$ cat src/rtl/uart_pkg.sv
// Shared serial-debug-unit definitions: byte width, arbiter FSM states,
// default arbiter lock timeout.
package uart_pkg;

  localparam int BYTE_W          = 8;
  localparam int ARB_TIMEOUT_DEF = 1024;

  typedef enum logic {
    ARB_IDLE = 1'b0,
    ARB_LOCK = 1'b1
  } arb_state_e;

endpackage

$ cat src/rtl/uart_tx_arbiter_rr_pick.sv
// Combinational round-robin picker: first requester after ptr, wrapping
// N-1 -> 0 explicitly so N need not be a power of two.
module rr_pick #(
  parameter int N     = 4,
  parameter int IDX_W = $clog2(N)
) (
  input  logic [N-1:0]     req,
  input  logic [IDX_W-1:0] ptr,
  output logic [N-1:0]     pick,
  output logic [IDX_W-1:0] idx
);

  logic [IDX_W:0]   cand;
  logic [IDX_W-1:0] cand_i;
  logic             found;

  always_comb begin
    pick   = '0;
    idx    = '0;
    found  = 1'b0;
    cand   = '0;
    cand_i = '0;
    for (int k = 0; k < N; k++) begin
      cand = {1'b0, ptr} + (IDX_W+1)'(k + 1);
      if (cand >= (IDX_W+1)'(N)) begin
        cand = cand - (IDX_W+1)'(N);
      end
      cand_i = cand[IDX_W-1:0];
      if (!found && req[cand_i]) begin
        found        = 1'b1;
        pick[cand_i] = 1'b1;
        idx          = cand_i;
      end
    end
  end

endmodule

$ cat src/rtl/uart_tx_arbiter.sv
// Round-robin, packet-locked sharing of one uart_tx among N byte streams.
// Optional lock timeout is built when ARB_TIMEOUT_EN is defined.
module uart_tx_arbiter
  import uart_pkg::*;
#(
  parameter int N       = 4,
  parameter int TIMEOUT = ARB_TIMEOUT_DEF
) (
  input  logic                  clk,
  input  logic                  rst,
  input  logic [N-1:0]          req_vld,
  input  logic [BYTE_W*N-1:0]   req_data,
  input  logic [N-1:0]          req_last,
  output logic [N-1:0]          req_rdy,
  output logic [BYTE_W-1:0]     d_tx,
  output logic                  vld_tx,
  input  logic                  rdy_tx,
  output logic [N-1:0]          grant,
  output logic                  busy
);

  localparam int IDX_W = $clog2(N);

  if (N < 2 || N > 8) begin : g_bad_n
    $error("uart_tx_arbiter: N out of range");
  end
  if (TIMEOUT < 2) begin : g_bad_to
    $error("uart_tx_arbiter: TIMEOUT too small");
  end

  arb_state_e       state_q, state_d;
  logic [N-1:0]     grant_q, grant_d;
  logic [IDX_W-1:0] ptr_q, ptr_d;
  logic [IDX_W-1:0] own_q, own_d;
  logic [N-1:0]     pick;
  logic [IDX_W-1:0] pick_idx;
  logic             own_vld;
  logic             own_last;
  logic             xfer;
  logic             to_hit;

  rr_pick #(.N(N), .IDX_W(IDX_W)) u_pick (
    .req  (req_vld),
    .ptr  (ptr_q),
    .pick (pick),
    .idx  (pick_idx)
  );

  assign busy     = (state_q == ARB_LOCK);
  assign grant    = grant_q;
  assign own_vld  = req_vld[own_q];
  assign own_last = req_last[own_q];
  assign xfer     = busy & own_vld & rdy_tx;
  assign vld_tx   = busy & own_vld;
  assign d_tx     = busy ? req_data[int'(own_q)*BYTE_W +: BYTE_W] : '0;
  assign req_rdy  = grant_q & {N{rdy_tx}};

`ifdef ARB_TIMEOUT_EN
  localparam int CNT_W = $clog2(TIMEOUT + 1);

  logic [CNT_W-1:0] tmr_q, tmr_d;

  // Counts cycles the owner leaves the TX starved inside a packet.
  always_comb begin
    tmr_d  = tmr_q;
    to_hit = 1'b0;
    if (!busy || xfer) begin
      tmr_d = '0;
    end else if (!own_vld) begin
      tmr_d = tmr_q + CNT_W'(1);
      if (tmr_d == CNT_W'(TIMEOUT)) begin
        to_hit = 1'b1;
        tmr_d  = '0;
      end
    end
  end

  always_ff @(posedge clk or posedge rst) begin
    if (rst) begin
      tmr_q <= '0;
    end else begin
      tmr_q <= tmr_d;
    end
  end
`else
  assign to_hit = 1'b0;
`endif

  always_comb begin
    state_d = state_q;
    grant_d = grant_q;
    ptr_d   = ptr_q;
    own_d   = own_q;
    unique case (state_q)
      ARB_IDLE: begin
        if (|req_vld) begin
          state_d = ARB_LOCK;
          grant_d = pick;
          own_d   = pick_idx;
        end
      end
      ARB_LOCK: begin
        if ((xfer && own_last) || to_hit) begin
          state_d = ARB_IDLE;
          grant_d = '0;
          ptr_d   = own_q;
        end
      end
      default: begin
        state_d = ARB_IDLE;
        grant_d = '0;
      end
    endcase
  end

  always_ff @(posedge clk or posedge rst) begin
    if (rst) begin
      state_q <= ARB_IDLE;
      grant_q <= '0;
      ptr_q   <= IDX_W'(N - 1);
      own_q   <= '0;
    end else begin
      state_q <= state_d;
      grant_q <= grant_d;
      ptr_q   <= ptr_d;
      own_q   <= own_d;
    end
  end

endmodule

$ cat config.mk
export PLATFORM = asap7
export DESIGN_NAME = uart_tx_arbiter
export DESIGN_NICKNAME = d
export VERILOG_FILES = /design/src/rtl/uart_pkg.sv /design/src/rtl/uart_tx_arbiter_rr_pick.sv /design/src/rtl/uart_tx_arbiter.sv
export SDC_FILE = /design/constraint.sdc
export NUM_CORES = 1
export LEC_CHECK = 0
export ABC_AREA = 1
export BUFFER_PORTS_ARGS = -buffer_cell BUFx2_ASAP7_75t_R
export CAP_MARGIN = 0
export CORE_UTILIZATION = 30
export CORNER = TC
export DETAILED_ROUTE_END_ITERATION = 12
export SYNTH_ARGS = -nofsm -noshare
export SYNTH_HDL_FRONTEND = slang
export SYNTH_SLANG_ARGS = --single-unit
$ cat constraint.sdc
# times in ps, capacitances in fF
create_clock -name clk -period 500 [get_ports clk]
set_input_delay 25 -clock clk [delete_from_list [all_inputs] [get_ports clk]]
set_output_delay 25 -clock clk [all_outputs]
set_load 10 [all_outputs]
==> metrics.csv, run 1 <==
metric;value;unit
Rows;29;
clock sink count;9;
outcome;finished, final reports clean;
Antenna Diode Count;0;
Yosys cell types;21;
final setup margin;136;ps
Worst setup SP type;flop;
Worst Tran Pin Value;177;ps
DR WL/cell;1.54;µm
final slew viol count;0;
total wire length;465;µm
cell count after synthesis;180;
area occupied by multi-input gates;14.2;µm²
#FFs+latches synth;9;
sequential-to-total area share from yosys stat;17.4;%
YS warnings;1;
Routed Antenna Nets;0;
M4 routed WL;28;µm
R2R Setup Slk;136;ps
CORE AREA;63.0;µm²
DR iter-0 viols;24;
drt pass-1 iters;2;
H-tree Lvls;1;
Worst setup EP type;flop;
Max Buffers Root-to-Sink;2;
Reg clk slew, reported paths;18;ps
# hold bufs at CTS;0;
Crit Path Max Fanout;18;
max frequency;2750;MHz
GR Util All Layers;5.64;%
Reg area;3.41;µm²
power consumption;432;µW
M3 wire length;204;µm
fill cell count;382;
Worst Skew;1.57;ps
number of global-route vias before repair;1743;
Post-CTS Setup Bufs;0;
placed cell area;25.1;µm²
Rel. slew slack;44.8;%
CTS tree;done;
layout cell share with drive strength beyond 1;50.2;%
critical path class;flop to flop;
largest net degree at the start of global routing;23;
I/O Buffers;60;
die width;10.1;µm
RSZ-0062 raised after global routing;false;
crit path DAT;383;ps
design area;25.4;µm²
CTS buffer count;3;
max-cap check violation count;0;
endpoints failing setup;0;
Syn Area/Cell;0.109;µm²
DRC viols;0;
Vias/cell;5.82;
CTS root buf;BUFx2;
total number of vias;1752;
Finished Core Util;40.3;%
Cell Area, Synth;19.6;µm²
Die H;10.1;µm
Starting Density;31.0;%
setup tns final;0;ps
power density cells;17000;mW/mm²
LEAKAGE;18.3;nW
Nets;287;
Placer Congestion;0.520;
final period utilization;72.7;%
hold crit path type;input port to asynchronous set/reset pin;
first-pass GRT wire length;744;µm
Max rail drop VDD;2.59;mV
Layout area overhead;29.9;%
half-perimeter wire length after placement;391;µm
pre-CTS setup slack;134;ps
Boundary Pins;61;
Routed M2 length;165;µm
Clk Latency, worst-skew pair;38;ps
CTS resizes;0;
Tmin final;364;ps
Crit path required time;519;ps
total gr overflow;0;
Final Hold Viols;0;
DIE AREA;101;µm²
## Yosys cell counts, drive strengths merged
cell type   n  share of area [%]
OAI21      15                8.9
OA21       44                 23
AOI22       1               0.75
BUF        10                4.8
NOR3        1               0.82
DFFASRHQN   9                 17
NAND2      21                 10
XNOR2       1               0.82
NAND3       5                4.1
XOR2        1               0.82
NOR2       24                 11
AO21        8                3.6
INV        22                5.0
AND3        3                1.3
AND2        7                3.1
AOI21       7                4.2
TIEHI       1               0.22
## power breakdown
part           internal [mW]  total [mW]  switching [mW]
Combinational          0.136       0.361           0.225
Sequential            0.0326      0.0555          0.0229
Clock                0.00808      0.0155         0.00743
Total                  0.177       0.432           0.255
## stage by stage
stage | instances | hold slack [ps]
6_report | 301 | 1.25
4_1_cts | 301 | 1.46
3_5_place_dp | 297 | 46.7
3_3_place_gp | 297 | 45.5
2_1_floorplan | 188 | 23.8
5_1_grt | 301 | 2.52
## logic make-up after synthesis
kind of cell | Yosys count | synth area share, %
simple gates | 61 | 30.4
other cells | 1 | 0.224
buf+inv | 32 | 9.84
flops | 9 | 17.4
compound gates | 75 | 40.4
xor+xnor | 2 | 1.64
## final timing paths
path / from / to / cells after the start
min in group clk: req_vld[1] / busy$_DFF_PP0_ / 4
setup reg to reg: ptr_q[0]$_DFFE_PP1P_ / own_q[1]$_DFFE_PP0P_ / 8
hold reg to reg: grant[2]$_DFFE_PP0P_ / grant[2]$_DFFE_PP0P_ / 3
setup / recovery: ptr_q[0]$_DFFE_PP1P_ / own_q[1]$_DFFE_PP0P_ / 8
hold / removal: rst / grant[1]$_DFFE_PP0P_ / 2
max in group asynchronous: rst / ptr_q[1]$_DFFE_PP1P_ / 2
## sequential cells by signal (all words and copies together), names as in the netlist
signal / cells
busy: 1
grant: 4
own_q: 2
ptr_q: 2
## layout by cell type (no fill, tap or decap), types with 2 or more instances in the layout
cell / n
AOI21x1: 7
AO21x1: 8
INVx1: 21
NAND2x1: 19
AND3x1: 3
OAI21x1: 15
TIEHIx1: 9
BUFx2: 64
OA21x2: 44
NAND2x2: 2
NAND3x1: 5
DFFASRHQNx1: 9
AND2x2: 7
NOR2x1: 23
## critical path, cell delays in order, from the launching register on
cell and delay (ps):
DFFASRHQNx1 128, NAND2x1 51, INVx1 17, OAI21x1 24, NAND2x1 22, NOR2x2 33, AND2x2 34, AOI21x1 13
AOI22x1 17
## per-layer routing
metal / GRT usage, % / share of wire [%]
M7: 0 / 0
M6: 0 / 0
M5: 4.90 / 15
M4: 0.770 / 6.0
M3: 10.6 / 44
M2: 11.5 / 35
## area by class of cell
cell class,instances,area share (%)
multi-input cells,138,55.8
inverters,22,3.85
flip-flops and latches,9,13.4
clock buffers,4,1.15
well taps,58,6.66
tie cells,9,1.55
repair buffers,61,17.6
Power figures use the tool's default switching activity.
==> inputs of run 2 (changes only) <==
==> constraint.sdc (replaced) <==
# times in ps, capacitances in fF
create_clock -name clk -period 305 [get_ports clk]
set_input_delay 15.25 -clock clk [delete_from_list [all_inputs] [get_ports clk]]
set_output_delay 15.25 -clock clk [all_outputs]
set_load 10 [all_outputs]
==> metrics.csv, run 2 (synthesis gave the netlist of run 1 again) <==
metric;value;unit
first-pass GRT wire length;761;µm
R2R Setup Slk;14;ps
Reg clk slew, reported paths;20;ps
tightest hold margin;9.18;ps
total number of vias;1845;
I/O Buffers;60;
slowest library cell on the worst path;DFFASRHQNx1;
Boundary Pins;61;
WP depth;8;
commonest non-fill, non-tap cell in the layout;BUFx2;
number of flip-flops in the largest register;4;
outcome;finished, final reports clean;
Antenna Diode Count;0;
Crit path required time;339;ps
die width;10.1;µm
internal power;332;µW
DR iter-0 viols;43;
power density cells;28400;mW/mm²
RSZ-0062 raised after global routing;false;
Nets;304;
RR Endpoint;grant[0]$_DFFE_PP0P_;
Worst setup EP type;flop;
critical path class;flop to flop;
DIE AREA;101;µm²
final period utilization;95.5;%
Rows;29;
drt pass-1 iters;2;
LEAKAGE;20.5;nW
Max Buffers Root-to-Sink;2;
Routed Antenna Nets;0;
Worst Tran Pin Value;89.2;ps
max-cap check violation count;0;
Clock Power Share;3.4;%
Vias/cell;5.80;
FF-to-FF path depth;8;
largest net degree at the start of global routing;22;
DRC viols;0;
CP Cell Sequence;XOR2x2 > OAI21x1 > NAND2x2 > NOR2x2 > NAND3x1 > NAND2x1 > OAI21x1 > NAND2x1;
layout cell share with drive strength beyond 1;53.8;%
final slew viol count;0;
Crit Path Max Fanout;6;
CTS tree;done;
CORE AREA;63.0;µm²
Starting Density;31.0;%
Worst R2R Start;ptr_q[1]$_DFFE_PP1P_;
crit path DAT;325;ps
DR WL/cell;1.52;µm
Final Hold Viols;0;
Clk Latency, worst-skew pair;39;ps
GR Util All Layers;5.77;%
CTS buffer count;3;
crit-path max cell delay;87;ps
Rel. slew slack;72.1;%
H-tree Lvls;1;
sw power;438;µW
commonest cells after routing, fill and taps aside;BUFx2, OA21x2, NOR2x1;
setup tns final;0;ps
Worst setup SP type;flop;
max frequency;3430;MHz
Worst Skew;2.55;ps
total wire length;484;µm
Worst Setup SP;ptr_q[1]$_DFFE_PP1P_;
hold crit path type;input port to asynchronous set/reset pin;
Placer Congestion;0.525;
Crit path max-delay family;simple AND/OR/NAND/NOR gates;
pre-CTS setup slack;9.40;ps
switching share of power;56.9;%
CP endpoint;grant[0]$_DFFE_PP0P_;
number of global-route vias before repair;1782;
Layout area overhead;38.6;%
clock sink count;9;
half-perimeter wire length after placement;404;µm
CTS root buf;BUFx2;
endpoints failing setup;0;
Die H;10.1;µm
Max rail drop VDD;4.51;mV
total gr overflow;0;
sequential power share;8.7;%
worst path bufs/invs;0;
final setup margin;13.7;ps
Tmin final;291;ps
Logic pwr share;87.9;%
-- run 2: changes by cell type in the layout (fill, tap and decap cells not counted), sizes merged --
| cell | delta |
|---|---|
| BUF | +16 |
| NOR2 | +1 |
-- run 2: worst min-delay path by stage --
stage	start	endpoint	cells past startpoint
floorplan	rst	busy$_DFF_PP0_	1
global placement	rst	grant[1]$_DFFE_PP0P_	2
detailed placement	rst	grant[1]$_DFFE_PP0P_	2
CTS	rst	busy$_DFF_PP0_	3
global route	rst	busy$_DFF_PP0_	3
finish	rst	busy$_DFF_PP0_	3
-- run 2: power by group through the flow --
stage / logic, mW / registers [mW] / clock network, mW
floorplan: 0.565 / 0.0624 / 0
global placement: 0.644 / 0.0684 / 0
detailed placement: 0.644 / 0.0684 / 0
CTS: 0.646 / 0.0674 / 0.0268
global route: 0.703 / 0.0684 / 0.0283
finish: 0.677 / 0.0672 / 0.0263
-- run 2: stage by stage --
stage          cells  power, mW  util (%)  area [µm²]
5_1_grt          318      0.800      43.0        27.1
4_1_cts          311      0.740      41.9        26.4
3_5_place_dp     306      0.713      41.3        26.0
2_1_floorplan    188      0.627         -        19.9
3_3_place_gp     306      0.712      41.3        26.0
6_report         318      0.770      43.0        27.1
-- run 2: layout make-up --
type	count	area, µm²
multi-input cells	139	14.4
tie cells	9	0.394
clock buffers	4	0.292
fillers	348	35.9
flip-flops and latches	9	3.41
inverters	22	0.977
repair buffers	77	5.96
well taps	58	1.69
-- run 2: repair_timing --
action                                 4_1_cts  5_1_grt
setup buffers                                0        6
endpoints found under the hold margin        7        0
gates resized for setup                      0        2
hold buffers                                 1        0
setup endpoints to repair                    0        5
-- run 2: worst min-delay path, delay by kind of cell --
kind	cells	cell delay (ps)
buffers and inverters	3	68
-- run 2: metal layers --
metal	track usage, %	vias to the layer above	wire, µm
M7	0	-	0
M6	0	0	0
M5	3.97	0	53
M4	1.14	63	33
M3	10.8	89	219
M2	12.4	950	177
M1	-	743	-
